$ cat config.mk
export PLATFORM = asap7
export DESIGN_NAME = drm_32x1024_arb
export DESIGN_NICKNAME = d
export VERILOG_FILES = /design/src/rtl/drm_32x1024_arb_pkg.sv /design/src/rtl/drm_32x1024_arb_rr_arb2.sv /design/src/rtl/drm_32x1024_arb.sv
export SDC_FILE = /design/constraint.sdc
export NUM_CORES = 1
export LEC_CHECK = 0
export ABC_AREA = 1
export BUFFER_PORTS_ARGS = -buffer_cell BUFx2_ASAP7_75t_R
export CORE_AREA = 2 2 16.5 16.7
export CORNER = WC
export CTS_BUF_LIST = BUFx16f_ASAP7_75t_R
export CTS_CLUSTER_SIZE = 30
export DETAILED_ROUTE_END_ITERATION = 16
export DIE_AREA = 0 0 18.5 18.7
export PLACE_DENSITY_LB_ADDON = 0.12
export SETUP_SLACK_MARGIN = 10.0
export SLEW_MARGIN = 20
export SYNTH_ARGS = -nofsm -noshare
export SYNTH_HDL_FRONTEND = slang
export SYNTH_SLANG_ARGS = --single-unit
$ cat constraint.sdc
# times in ps, capacitances in fF
create_clock -name clk -period 1150 [get_ports clk]
set_clock_uncertainty 5 [all_clocks]
set_input_delay 172.5 -clock clk [delete_from_list [all_inputs] [get_ports clk]]
set_output_delay 172.5 -clock clk [all_outputs]
set_load 1 [all_outputs]
$ cat src/rtl/drm_32x1024_arb_pkg.sv
// Shared constants and FSM encoding for the 32x1024 RAM arbiter.
// Latency: n/a (definitions only).
// Backpressure: n/a (definitions only).
package drm_arb_pkg;

  localparam int DRM_ADDR_W = 10;
  localparam int DRM_DATA_W = 32;
  localparam int DRM_DEPTH  = 1024;

  typedef enum logic {
    ST_INIT = 1'b0,
    ST_RUN  = 1'b1
  } arb_state_e;

endpackage

$ cat src/rtl/drm_32x1024_arb_rr_arb2.sv
// Two-way round-robin arbiter; on a tie the requester that did not win last time wins.
// Latency: grant is combinational from req_i; last-grant state updates on the clock edge.
// Backpressure: en_i low suppresses all grants and freezes the last-grant state.
module rr_arb2 (
  input  logic       clk,
  input  logic       rst,
  input  logic       en_i,
  input  logic [1:0] req_i,
  output logic [1:0] grant_o
);

  // Index of the most recent grantee; 1 after reset so requester 0 wins the first tie.
  logic last_q;
  logic last_d;

  // Pick a winner from the current requests.
  always_comb begin
    grant_o = 2'b00;
    if (en_i) begin
      unique case (req_i)
        2'b01:   grant_o = 2'b01;
        2'b10:   grant_o = 2'b10;
        2'b11:   grant_o = last_q ? 2'b01 : 2'b10;
        default: grant_o = 2'b00;
      endcase
    end
  end

  // Remember the winner whenever something is granted.
  always_comb begin
    last_d = last_q;
    if (|grant_o) begin
      last_d = grant_o[1];
    end
  end

  // Last-grant register.
  always_ff @(posedge clk or posedge rst) begin
    if (rst) begin
      last_q <= 1'b1;
    end else begin
      last_q <= last_d;
    end
  end

endmodule

$ cat src/rtl/drm_32x1024_arb.sv
// Zero-fills the RAM after reset, then round-robins two requesters onto its write and read ports.
// Latency: write/read grants combinational; read response one cycle after accept (bypass on same-address write).
// Backpressure: reqN_ready is low during INIT and whenever the other requester wins the port.
module drm_32x1024_arb
  import drm_arb_pkg::*;
#(
  parameter int ADDR_W     = DRM_ADDR_W,
  parameter int DATA_W     = DRM_DATA_W,
  parameter bit INIT_CLEAR = 1'b1
) (
  input  logic              clk,
  input  logic              rst,
  output logic              init_done,
  input  logic              req0_valid,
  input  logic              req0_we,
  input  logic [ADDR_W-1:0] req0_addr,
  input  logic [DATA_W-1:0] req0_wdata,
  output logic              req0_ready,
  input  logic              req1_valid,
  input  logic              req1_we,
  input  logic [ADDR_W-1:0] req1_addr,
  input  logic [DATA_W-1:0] req1_wdata,
  output logic              req1_ready,
  output logic              rsp0_valid,
  output logic [DATA_W-1:0] rsp0_rdata,
  output logic              rsp1_valid,
  output logic [DATA_W-1:0] rsp1_rdata,
  output logic              ram_wr_en,
  output logic [ADDR_W-1:0] ram_wr_addr,
  output logic [DATA_W-1:0] ram_wr_data,
  output logic [ADDR_W-1:0] ram_rd_addr,
  input  logic [DATA_W-1:0] ram_rd_data
);

  arb_state_e        state_q;
  logic [ADDR_W-1:0] clr_cnt_q;
  logic              init_done_q;

  logic              run;
  logic              init_wr;
  logic [1:0]        wr_req;
  logic [1:0]        rd_req;
  logic [1:0]        wr_gnt;
  logic [1:0]        rd_gnt;
  logic [ADDR_W-1:0] w_addr;
  logic [DATA_W-1:0] w_data;
  logic [ADDR_W-1:0] r_addr;
  logic              collide;
  logic [DATA_W-1:0] rsp_dat;

  logic [ADDR_W-1:0] rd_addr_q;
  logic [1:0]        rsp_vld_q;
  logic              byp_q;
  logic [DATA_W-1:0] byp_dat_q;
  logic [DATA_W-1:0] hold0_q;
  logic [DATA_W-1:0] hold1_q;

  // Reset is folded in so every output reads 0 while reset is asserted.
  assign run     = (state_q == ST_RUN) && !rst;
  assign init_wr = (state_q == ST_INIT) && !rst;

  assign wr_req = {req1_valid &  req1_we, req0_valid &  req0_we};
  assign rd_req = {req1_valid & ~req1_we, req0_valid & ~req0_we};

  rr_arb2 u_wr_arb (
    .clk     (clk),
    .rst     (rst),
    .en_i    (run),
    .req_i   (wr_req),
    .grant_o (wr_gnt)
  );

  rr_arb2 u_rd_arb (
    .clk     (clk),
    .rst     (rst),
    .en_i    (run),
    .req_i   (rd_req),
    .grant_o (rd_gnt)
  );

  assign req0_ready = wr_gnt[0] | rd_gnt[0];
  assign req1_ready = wr_gnt[1] | rd_gnt[1];
  assign init_done  = init_done_q;

  // Select the winning write/read request fields and drive the RAM ports.
  always_comb begin
    w_addr      = wr_gnt[1] ? req1_addr  : req0_addr;
    w_data      = wr_gnt[1] ? req1_wdata : req0_wdata;
    r_addr      = rd_gnt[1] ? req1_addr  : req0_addr;
    collide     = (|wr_gnt) && (|rd_gnt) && (w_addr == r_addr);
    ram_wr_en   = 1'b0;
    ram_wr_addr = '0;
    ram_wr_data = '0;
    if (init_wr) begin
      ram_wr_en   = 1'b1;
      ram_wr_addr = clr_cnt_q;
    end else if (|wr_gnt) begin
      ram_wr_en   = 1'b1;
      ram_wr_addr = w_addr;
      ram_wr_data = w_data;
    end
    ram_rd_addr = (|rd_gnt) ? r_addr : rd_addr_q;
  end

  // The RAM is read-first, so a same-cycle same-address write must be served from the bypass copy.
  assign rsp_dat    = byp_q ? byp_dat_q : ram_rd_data;
  assign rsp0_valid = rsp_vld_q[0];
  assign rsp1_valid = rsp_vld_q[1];
  assign rsp0_rdata = rsp_vld_q[0] ? rsp_dat : hold0_q;
  assign rsp1_rdata = rsp_vld_q[1] ? rsp_dat : hold1_q;

  // Init/run sequencer: clear every address once, then run until the next reset.
  always_ff @(posedge clk or posedge rst) begin
    if (rst) begin
      state_q     <= INIT_CLEAR ? ST_INIT : ST_RUN;
      clr_cnt_q   <= '0;
      init_done_q <= 1'b0;
    end else begin
      unique case (state_q)
        ST_INIT: begin
          clr_cnt_q <= clr_cnt_q + 1'b1;
          if (clr_cnt_q == '1) begin
            state_q <= ST_RUN;
          end
        end
        ST_RUN: begin
          init_done_q <= 1'b1;
        end
        default: state_q <= ST_INIT;
      endcase
    end
  end

  // Read-side bookkeeping: held read address, response owner, bypass capture, per-requester data hold.
  always_ff @(posedge clk or posedge rst) begin
    if (rst) begin
      rd_addr_q <= '0;
      rsp_vld_q <= 2'b00;
      byp_q     <= 1'b0;
      byp_dat_q <= '0;
      hold0_q   <= '0;
      hold1_q   <= '0;
    end else begin
      if (|rd_gnt) begin
        rd_addr_q <= r_addr;
      end
      rsp_vld_q <= rd_gnt;
      byp_q     <= collide;
      if (collide) begin
        byp_dat_q <= w_data;
      end
      if (rsp_vld_q[0]) begin
        hold0_q <= rsp_dat;
      end
      if (rsp_vld_q[1]) begin
        hold1_q <= rsp_dat;
      end
    end
  end

endmodule

Word level (Yosys, flattened, before mapping) --
Cells that the tools add are included.
Storage, ports and cells: bits in registers 123, bits in latches 0, memory bits (writable) 0, memory bits (read-only) 0, output and inout bits 122, word-level logic and storage cells 57, memories kept 0
Cells by class: add/sub/neg operators 1, $mul 0, div/mod/pow operators 0, $lt $le $gt $ge 0, eq/ne operators 8, shift-type cells 0, mux-type cells 21, bitwise logic cells 9, reductions and logical operators 7
Operator list (number):
- $mux W32 | 6
- $mux W10 | 5
- $pmux W2 S3 | 2
- $add A10 B1 Y10 const B | 1
- $eq A10 B10 Y1 | 1
- $eq A10 B10 Y1 const B | 1
- $eq A2 B2 Y1 const B | 4
- $mux W2 | 4
- $and A1 B1 Y1 | 4
- $eq A2 B1 Y1 const B | 2
- $logic_and A1 B1 Y1 | 4
- $mux W1 | 4
- $reduce_or A2 Y1 | 2
- $not A1 Y1 | 3
- $or A1 B1 Y1 | 2
- $logic_not A1 Y1 | 1

Depth between registers and ports, before layout --
Gate-level depths: netlist of the first run.
word-level depth 8, gate-level depth with buffers 15, gate-level depth less buffers 12

By module --
Synthesis of the first run repeated with hierarchy kept, for this count alone.
Unflattened totals: cells, all modules 865, area, all modules 121.349 µm²
By module, submodules not included:
- drm_32x1024_arb | times used 1, cells each 841, area an instance 118.550 µm², sequential area each 45.869 µm²
- rr_arb2 | times used 2, cells each 12, area an instance 1.400 µm², sequential area each 0.379 µm²

Worst setup path before layout of the first run --
OpenSTA, ideal clock, no wires.
kind input to output, start input rst, end output ram_wr_addr[1], arrival time 620.8 ps, required time 972.5 ps, path slack 351.7 ps, cell stages on the path 4, cells stage by stage INVx4 > BUFx2 > AO32x1 > BUFx2
Between the ends: word-level cells in the longest chain between the ends 6, elaborated cells between the ends (all ways) 8, those cells by class 4 x mux; 4 x reduce/logical
RTL lines:
- from (decl) | RTL line drm_32x1024_arb.sv:12 | input logic rst,
- $logic_not A1 Y1 (no line) *
- $logic_and A1 B1 Y1 | RTL line drm_32x1024_arb.sv:59 | assign run = (state_q == ST_RUN) && !rst;
- $mux W2 | RTL line drm_32x1024_arb_rr_arb2.sv:19 | if (en_i) begin
- $mux W10 or $reduce_or A2 Y1 (tied branches) | RTL line drm_32x1024_arb.sv:87, drm_32x1024_arb.sv:97
- $mux W10 | RTL line drm_32x1024_arb.sv:97 | end else if (|wr_gnt) begin
- $mux W10 * | RTL line drm_32x1024_arb.sv:94 | if (init_wr) begin
- to (decl) | RTL line drm_32x1024_arb.sv:29 | output logic [ADDR_W-1:0] ram_wr_addr,
Every way passes the cells marked *; elsewhere a longest branch is shown, timed or not.

Worst setup path after layout of the first run --
start register state_q, end output ram_rd_addr[9]
Between the ends: word-level cells in the longest chain between the ends 4, elaborated cells between the ends (all ways) 5, those cells by class 3 x mux; 2 x reduce/logical
RTL lines:
- from (decl) | RTL line drm_32x1024_arb.sv:35 | arb_state_e state_q;
- from (signal assigned) | RTL line drm_32x1024_arb.sv:115 | state_q <= INIT_CLEAR ? ST_INIT : ST_RUN;
- $logic_and A1 B1 Y1 * | RTL line drm_32x1024_arb.sv:59
- $mux W2 * | RTL line drm_32x1024_arb_rr_arb2.sv:19
- $mux W10 or $reduce_or A2 Y1 (tied branches) | RTL line drm_32x1024_arb.sv:89, drm_32x1024_arb.sv:102
- $mux W10 *
- to (decl) | RTL line drm_32x1024_arb.sv:31 | output logic [ADDR_W-1:0] ram_rd_addr,
Marks and branches as above.

==> results.yml, run 1 <==
floorplan:
  die_w_um: 18.50
  rows: 53
  core_um2: 206.3
  boundaryPins: 244
  fp.dieH_um: 18.70
  start_util: 0.5919
  dieArea_um2: 346.0
cts:
  clock_sinks: 123
  cts_tree: "done"
  hold_buffers: 0
  cts_setup_buffers: 0
  cts_made_buffers: 17
  clk_pin_slew_worst_paths_ps: 16
  clock_latency_ps: 82
  cts-root-buf: "BUFx16f"
  cts_resized: 0
  clockBufferDepth: 2
  htreeDepth: 4
synth:
  synth.area.top_cells: "DFFASRHQNx1 (38%), NOR2x1 (11%), AO21x1 (7.7%), OAI21x1 (6.5%), NAND2x1 (6.1%)"
  ys.warnings.count: 1
  synthArstFlopShare: 1.000
  synth_area_um2: 122.1
  synth-main-ff-cell: "DFFASRHQNx1"
  yosys-top-cells-count: "NOR2x1 (154), INVx1 (146), DFFASRHQNx1 (123), AO21x1 (107), NAND2x1 (85)"
  synth_top_cell_by_area: "DFFASRHQNx1"
  synth.avg_cell_area_um2: 0.1313
  yosysMostFrequentCell: "NOR2x1"
  yosysTopAreaCellShare: 0.3818
  syn_inst: 930
  seq_area_frac_synth: 0.3818
  synth.distinct_cells: 33
  synth-seq-cells: 123
worst_setup_path:
  timing.rr.end: "byp_dat_q[5]$_DFFE_PP0P_"
  worst_setup_path_start_kind: "flip-flop"
  crit_family: "simple AND/OR/NAND/NOR gates"
  r2r_start: "state_q$_DFF_PP0_"
  crit_start: "state_q$_DFF_PP0_"
  cp_slowest_cell: "DFFASRHQNx1"
  path_class: "flip-flop to primary output"
  crit_buf_inv: 3
  ff2ff_setup_slack_ps: 278
  worstPathMaxFanout: 17
  cp-end-kind: "primary output"
  worstPathArrival_ps: 746
  reg2reg_depth: 12
  required_ps: 973
  cpMostUsedCell: "NOR2x1"
  crit_cells: 8
  worstPathCellList: "INVx5 -> NAND2x2 -> NOR2x2 -> NOR2x1 -> INVx1 -> NOR2x1 -> AO21x1 -> BUFx2"
  cp-endpoint: "ram_rd_addr[9]"
  critical-path-max-stage-delay_ps: 173
timing:
  fmax_mhz: 1083
  slew_violations: 0
  fin_setup_tns_ps: 0
  setup_viol: 0
  period_needed_ps: 923.6
  rsz0062_at_grt: "false"
  finalCritPeriodShare: 0.8031
  finalHoldViolCount: 0
  worstMarginPinSlew_ps: 228.3
  relSlewSlack: 0.2866
  timing.hold.ws_ps: 75.34
status:
  status: "finished clean"
global_route:
  grt_max_degree: 67
  grt_pass1_vias: 8098
  grt_overflow: 0
  grt_usage: 0.09865
  grt_first_pass_wirelength_um: 4352
worst_hold_path:
  hold_path.class: "flip-flop to flip-flop"
  hold_path_startpoint: "init_done$_DFFE_PP0P_"
route:
  drt_iter0_drc: 255
  wl_per_cell_um: 2.064
  ant_nets: 0
  viasPerCell: 6.503
  dr.pass1.iters: 4
  routed-via-count: 8993
  drc: 0
  wl_um: 2855
pwr:
  power_mw: 0.2194
  ir_drop_mv: 1.396
  p_leak_nw: 1682
  powerDensity_mw_per_mm2: 1463
finish:
  utilization: 0.7271
  area_growth_pct: 22.84
  antenna_cells: 0
  drive_above_1_share: 0.3140
  design_area_um2: 150.0
  fin_nets: 1387
flow_run:
  maxCapViolations: 0
placement:
  dp_hpwl_um: 2314
  numPortBuffers: 243
  routabilityCongestion: 0.5700
  place_area_um2: 143.0
-- how the worst min path moves through the flow --
stage	to	slack (ps)	cells after the start
floorplan	init_done$_DFFE_PP0P_	70	1
global placement	init_done$_DFFE_PP0P_	74	1
detailed placement	init_done$_DFFE_PP0P_	73	1
CTS	init_done$_DFFE_PP0P_	75	1
global route	init_done$_DFFE_PP0P_	78	1
finish	init_done$_DFFE_PP0P_	75	1
-- stage by stage --
stage / cells / setup slack, ps
after floorplan: 1052 / 351.7
after global placement: 1345 / 219.0
after detailed placement: 1349 / 239.3
after CTS: 1380 / 227.6
after global routing: 1383 / 192.6
final: 1383 / 226.4
-- per-layer routing --
metal	routed length, µm	global-route usage	vias up
M3	1128	0.1611	714
M2	1099	0.2320	4712
M7	0	0	-
M5	153	0.03596	0
M6	0	0	0
M1	-	-	3442
M4	472	0.06299	125
-- where the power goes --
part | switching, mW | internal, mW
sequential | 0.000367 | 0.0596
clock | 0.0449 | 0.0812
combinational | 0.0184 | 0.0132
-- cell type report --
class	instances	area, µm²
clock inverters	14	0.8456
clock buffers	17	5.453
fillers	1142	56.31
inverters	150	6.765
repair buffers	261	20.05
flip-flops and latches	123	46.63
multi-input cells	589	61.80
tie cells	123	5.380
well taps	106	3.091
-- sequential cells by signal, summed over array words and instances (netlist names) --
| signal | count |
|---|---|
| u_rd_arb.last_q | 1 |
| clr_cnt_q | 10 |
| state_q | 1 |
| u_wr_arb.last_q | 1 |
| hold1_q | 32 |
| init_done | 1 |
| byp_q | 1 |
| byp_dat_q | 32 |
| hold0_q | 32 |
| rd_addr_q | 10 |
| rsp_vld_q | 2 |
-- cells by family (layout without fill, tap and decap cells) --
logic type,after synthesis,after routing,share of synthesized area
compound gates,231,231,0.1907
simple gates,344,344,0.2969
xor+xnor,14,14,0.01839
buf+inv,217,442,0.1119
flops,123,123,0.3818
other cells,1,123,0.0003582
-- layout by cell type (no fill, tap or decap), drive strengths merged, types with 3 or more instances in the layout --
cell,netlist,layout
OA21,41,41
AOI21,3,3
OAI21,68,68
AO32,10,10
NOR3,3,3
AO21,107,107
INV,150,164
XOR2,12,12
AND2,8,8
NAND3,46,46
TIEHI,1,123
DFFASRHQN,123,123
BUF,67,278
NAND2,121,121
AND3,4,4
NOR2,157,157
Power figures use the tool's default switching activity.
==> run 2: changes to the inputs <==
--- a/config.mk
+++ b/config.mk
@@ -7,12 +7,12 @@
 export LEC_CHECK = 0
 export ABC_AREA = 1
 export BUFFER_PORTS_ARGS = -buffer_cell BUFx2_ASAP7_75t_R
-export CORE_AREA = 2 2 16.5 16.7
+export CORE_AREA = 2 2 17.1 17.3
 export CORNER = WC
 export CTS_BUF_LIST = BUFx16f_ASAP7_75t_R
 export CTS_CLUSTER_SIZE = 30
 export DETAILED_ROUTE_END_ITERATION = 16
-export DIE_AREA = 0 0 18.5 18.7
+export DIE_AREA = 0 0 19.1 19.3
 export PLACE_DENSITY_LB_ADDON = 0.12
 export SETUP_SLACK_MARGIN = 10.0
 export SLEW_MARGIN = 20
==> constraint.sdc (replaced) <==
# times in ps, capacitances in fF
create_clock -name clk -period 870 [get_ports clk]
set_clock_uncertainty 5 [all_clocks]
set_input_delay 130.5 -clock clk [delete_from_list [all_inputs] [get_ports clk]]
set_output_delay 130.5 -clock clk [all_outputs]
set_load 1 [all_outputs]
==> run 2 against run 1 <==
Total power is 36% higher. Wire length is 0.11% higher. First-iteration DRC count is 7.5% higher. Global-route usage is 0.63 points lower. Clock power is 39% higher. Sequential share of layout area is 0.19 points lower. Flip-flop and latch count stayed put. Worst setup slack worse by 180 ps. Sequential power is 32% higher.
==> results.yml, run 2 (synthesis gave the netlist of run 1 again) <==
cts:
  clock_latency_ps: 84
  clockBufferDepth: 2
  cts-root-buf: "BUFx16f"
  htreeDepth: 4
  cts_setup_buffers: 0
  cts_tree: "done"
  hold_buffers: 0
  cts_made_buffers: 17
  clock_sinks: 123
  cts_resized: 0
  clk_pin_slew_worst_paths_ps: 16
floorplan:
  rows: 56
  start_util: 0.5380
  fp.dieH_um: 19.30
  core_um2: 227.0
  boundaryPins: 244
  dieArea_um2: 368.6
  die_w_um: 19.10
worst_setup_path:
  cpMostUsedCell: "NOR2x1"
  worstPathMaxFanout: 14
  ff2ff_setup_slack_ps: 95
  path_class: "flip-flop to primary output"
  required_ps: 735
  cp-end-kind: "primary output"
  crit_buf_inv: 4
  crit_family: "simple AND/OR/NAND/NOR gates"
  critical-path-max-stage-delay_ps: 144
  worst_setup_path_start_kind: "flip-flop"
  worstPathArrival_ps: 686
  worstPathCellList: "INVx5 -> NAND2x2 -> NOR2x2 -> NOR2x1 -> INVx1 -> BUFx3 -> NOR2x1 -> AO21x1 -> BUFx2"
  cp_slowest_cell: "DFFASRHQNx1"
route:
  viasPerCell: 6.418
  dr.pass1.iters: 3
  routed-via-count: 8940
  ant_nets: 0
  wl_per_cell_um: 2.052
  wl_um: 2858
  drt_iter0_drc: 274
  drc: 0
timing:
  worst_slack_ps: 48.64
  setup_viol: 0
  slew_violations: 0
  fmax_mhz: 1217
  period_needed_ps: 821.4
  finalHoldViolCount: 0
  fin_setup_tns_ps: 0
  rsz0062_at_grt: "false"
  relSlewSlack: 0.2502
  worstMarginPinSlew_ps: 239.9
  finalCritPeriodShare: 0.9441
status:
  status: "finished clean"
pwr:
  powerDensity_mw_per_mm2: 1979
  p_leak_nw: 1692
  ir_drop_mv: 1.864
finish:
  fillCellCount: 1305
  drive_above_1_share: 0.3177
  fin_nets: 1390
  layout_commonest_cell: "BUFx2"
  top_regs: "byp_dat_q: 32 flops, hold0_q: 32 flops, hold1_q: 32 flops"
  antenna_cells: 0
  final_cell_mix: "BUFx2 (249), NOR2x1 (154), INVx1 (144)"
  area_growth_pct: 23.60
placement:
  pre_cts_ws_ps: 102.1
  numPortBuffers: 243
  dp_hpwl_um: 2321
  routabilityCongestion: 0.5796
worst_hold_path:
  hold_path.class: "input pin to asynchronous set/reset pin"
global_route:
  grt_first_pass_wirelength_um: 4345
  grt_max_degree: 81
  grt_usage: 0.09235
  grt_pass1_vias: 7977
  grt_overflow: 0
flow_run:
  maxCapViolations: 0
==> run 2: where the power goes <==
part | internal [mW] | total (mW) | switching (mW)
logic | 0.0180 | 0.0440 | 0.0247
registers | 0.0787 | 0.0794 | 0.000482
clock network | 0.110 | 0.175 | 0.0648
total | 0.207 | 0.299 | 0.0900
==> run 2: area by class of cell <==
type | instances | area [µm²] | area share
Multi-Input combinational cell | 589 | 61.80 | 0.4094
Timing Repair Buffer | 264 | 20.43 | 0.1353
Tie cell | 123 | 5.380 | 0.03564
Tap cell | 112 | 3.266 | 0.02164
Clock inverter | 15 | 1.225 | 0.008114
Clock buffer | 17 | 5.453 | 0.03612
Inverter | 150 | 6.765 | 0.04482
Sequential cell | 123 | 46.63 | 0.3089
==> run 2: final timing paths <==
| kind | from | end | depth (start not counted) |
|---|---|---|---|
| setup / recovery | state_q$_DFF_PP0_ | ram_rd_addr[0] | 9 |
| min in group clk | init_done$_DFFE_PP0P_ | init_done$_DFFE_PP0P_ | 1 |
| hold reg to reg | init_done$_DFFE_PP0P_ | init_done$_DFFE_PP0P_ | 1 |
| setup reg to reg | state_q$_DFF_PP0_ | byp_dat_q[9]$_DFFE_PP0P_ | 11 |
| max in group asynchronous | rst | hold0_q[0]$_DFF_PP0_ | 7 |
| hold / removal | rst | rd_addr_q[3]$_DFF_PP0_ | 2 |
==> run 2: through the flow <==
stage | std cells | power [mW] | util | area (µm²) | hold slack (ps)
2_1_floorplan | 1052 | 0.1117 | - | 127.5 | 69.81
3_3_place_gp | 1357 | 0.1234 | 0.6310 | 143.2 | 72.42
3_5_place_dp | 1357 | 0.1236 | 0.6310 | 143.2 | 73.69
4_1_cts | 1389 | 0.2989 | 0.6604 | 149.9 | 61.62
5_1_grt | 1393 | 0.3072 | 0.6650 | 150.9 | 61.41
6_report | 1393 | 0.2988 | 0.6650 | 150.9 | 65.11
==> run 2: routing by layer <==
metal,global-route usage,up-vias,routed length [µm]
M7,0,-,0
M6,0,0,0
M5,0.02883,0,131
M4,0.05993,125,442
M3,0.1519,610,1149
M2,0.2194,4756,1135
M1,-,3449,-
==> run 3: changes to the inputs <==
--- a/config.mk
+++ b/config.mk
@@ -14,6 +14,7 @@
 export DETAILED_ROUTE_END_ITERATION = 16
 export DIE_AREA = 0 0 19.1 19.3
 export PLACE_DENSITY_LB_ADDON = 0.12
+export RECOVER_POWER = 100
 export SETUP_SLACK_MARGIN = 10.0
 export SLEW_MARGIN = 20
 export SYNTH_ARGS = -nofsm -noshare
==> run 3 against run 2 <==
The run now ends with slew limit unresolved. Worst hold slack worse by 1.2 ps. Combinational power down 3%. Fmax down 1.4%. Die area is the same. Global-route usage is the same. Utilization decreased by 0.51 points. Final area is 0.76% lower. Worst setup slack lost 12 ps. Via count hardly changed. Flip-flop and latch count is the same. First-iteration DRC count is 2.9% lower. Critical path depth unchanged. Largest cell class unchanged. Highest routed layer unchanged.
==> results.yml, run 3 (synthesis gave the netlist of run 1 again) <==
pwr:
  ir_drop_mv: 1.866
  p_leak_nw: 1664
  powerDensity_mw_per_mm2: 1986
  power_mw: 0.2974
timing:
  finalCritPeriodShare: 0.9576
  worstMarginPinSlew_ps: 434.3
  period_needed_ps: 833.1
  setup_viol: 0
  slew_violations: 65
  fmax_mhz: 1200
  relSlewSlack: -0.3572
  fin_setup_tns_ps: 0
  rsz0062_at_grt: "false"
  finalHoldViolCount: 0
route:
  wl_um: 2862
  routed-via-count: 8935
  ant_nets: 0
  dr.pass1.iters: 3
  viasPerCell: 6.414
  wl_per_cell_um: 2.055
  drt_iter0_drc: 266
  drc: 0
floorplan:
  dieArea_um2: 368.6
  boundaryPins: 244
  core_um2: 227.0
  die_w_um: 19.10
  rows: 56
  fp.dieH_um: 19.30
  start_util: 0.5380
cts:
  htreeDepth: 4
  cts_made_buffers: 17
  cts_setup_buffers: 0
  clk_pin_slew_worst_paths_ps: 16
  hold_buffers: 0
  cts-root-buf: "BUFx16f"
  cts_tree: "done"
  cts_resized: 0
  clock_latency_ps: 84
  clockBufferDepth: 2
  clock_sinks: 123
worst_setup_path:
  worstPathMaxFanout: 14
  critical-path-max-stage-delay_ps: 145
  r2r_start: "state_q$_DFF_PP0_"
  crit_family: "simple AND/OR/NAND/NOR gates"
  cpMostUsedCell: "NOR2x1"
  path_class: "flip-flop to primary output"
  crit_buf_inv: 4
  cp-end-kind: "primary output"
  worstPathCellList: "INVx5 -> NAND2x1 -> NOR2x2 -> NOR2x1 -> INVx1 -> BUFx3 -> NOR2x1 -> AO21x1 -> BUFx2"
  worstPathArrival_ps: 698
  required_ps: 735
  worst_setup_path_start_kind: "flip-flop"
  timing.rr.end: "byp_dat_q[9]$_DFFE_PP0P_"
  cp_slowest_cell: "DFFASRHQNx1"
  ff2ff_setup_slack_ps: 41
  reg2reg_depth: 12
status:
  status: "complete, but fails checks"
  violations: "slew limit"
global_route:
  grt_pass1_vias: 7977
  grtUsagem4: 0.05993
  grt_usage: 0.09235
  grt_use_m2: 0.2194
  grt_overflow: 0
  grt-busiest-layer: "M2"
  grt_max_degree: 81
  gr-usage-m3: 0.1519
  grt_first_pass_wirelength_um: 4345
finish:
  antenna_cells: 0
  top_regs: "byp_dat_q: 32 flops, hold0_q: 32 flops, hold1_q: 32 flops"
  area_growth_pct: 22.66
  final_cell_mix: "BUFx2 (255), NOR2x1 (155), INVx1 (144)"
  drive_above_1_share: 0.3138
  layout_commonest_cell: "BUFx2"
  fin_nets: 1390
  fillCellCount: 1319
placement:
  routabilityCongestion: 0.5796
  dp_hpwl_um: 2321
  numPortBuffers: 243
flow_run:
  maxCapViolations: 0
worst_hold_path:
  hold_path.class: "input pin to asynchronous set/reset pin"
-- run 3: cell count changes in the layout (fill, tap and decap cells not counted), moves of 2 or more --
cell     change
NAND2x1      +3
BUFx16f      -2
BUFx10       -2
NAND2x2      -3
BUFx2        +6
BUFx5        -2
-- run 3: through the flow --
step                      cells  worst slack [ps]  hold slack, ps    util  area [µm²]
final                      1393             36.90           63.87  0.6599       149.8
after global placement     1357             108.5           72.42  0.6310       143.2
after floorplan            1052             155.7           69.81       -       127.5
after detailed placement   1357             102.1           73.69  0.6310       143.2
after CTS                  1389             53.86           61.62  0.6604       149.9
after global routing       1393             14.84           60.92  0.6599       149.8
-- run 3: final cells by class --
cell class | count | area [µm²] | area share
multi-input cells | 589 | 61.56 | 0.4109
flip-flops and latches | 123 | 46.63 | 0.3113
repair buffers | 264 | 19.52 | 0.1303
inverters | 150 | 6.765 | 0.04516
clock buffers | 17 | 5.453 | 0.03640
tie cells | 123 | 5.380 | 0.03592
well taps | 112 | 3.266 | 0.02180
clock inverters | 15 | 1.225 | 0.008176
-- run 3: where the power goes --
group / total [mW] / leakage [nW] / internal [mW] / switching [mW]
logic: 0.0426 / 1290 / 0.0170 / 0.0244
clock network: 0.175 / 139 / 0.110 / 0.0648
registers: 0.0795 / 240 / 0.0787 / 0.000482
-- run 3: how the worst max path moves through the flow --
stage / startpoint / cells after the start / end
after detailed placement: rst / 15 / byp_dat_q[22]$_DFFE_PP0P_
after floorplan: rst / 4 / ram_wr_addr[1]
after CTS: state_q$_DFF_PP0_ / 9 / ram_rd_addr[0]
final: state_q$_DFF_PP0_ / 9 / ram_rd_addr[0]
after global routing: state_q$_DFF_PP0_ / 9 / ram_rd_addr[0]
after global placement: rst / 15 / byp_dat_q[11]$_DFFE_PP0P_
-- run 3: layer usage --
layer,wire length [µm],up-vias
M7,0,-
M6,0,0
M3,1151,621
M4,446,129
M5,133,0
M1,-,3449
M2,1130,4736
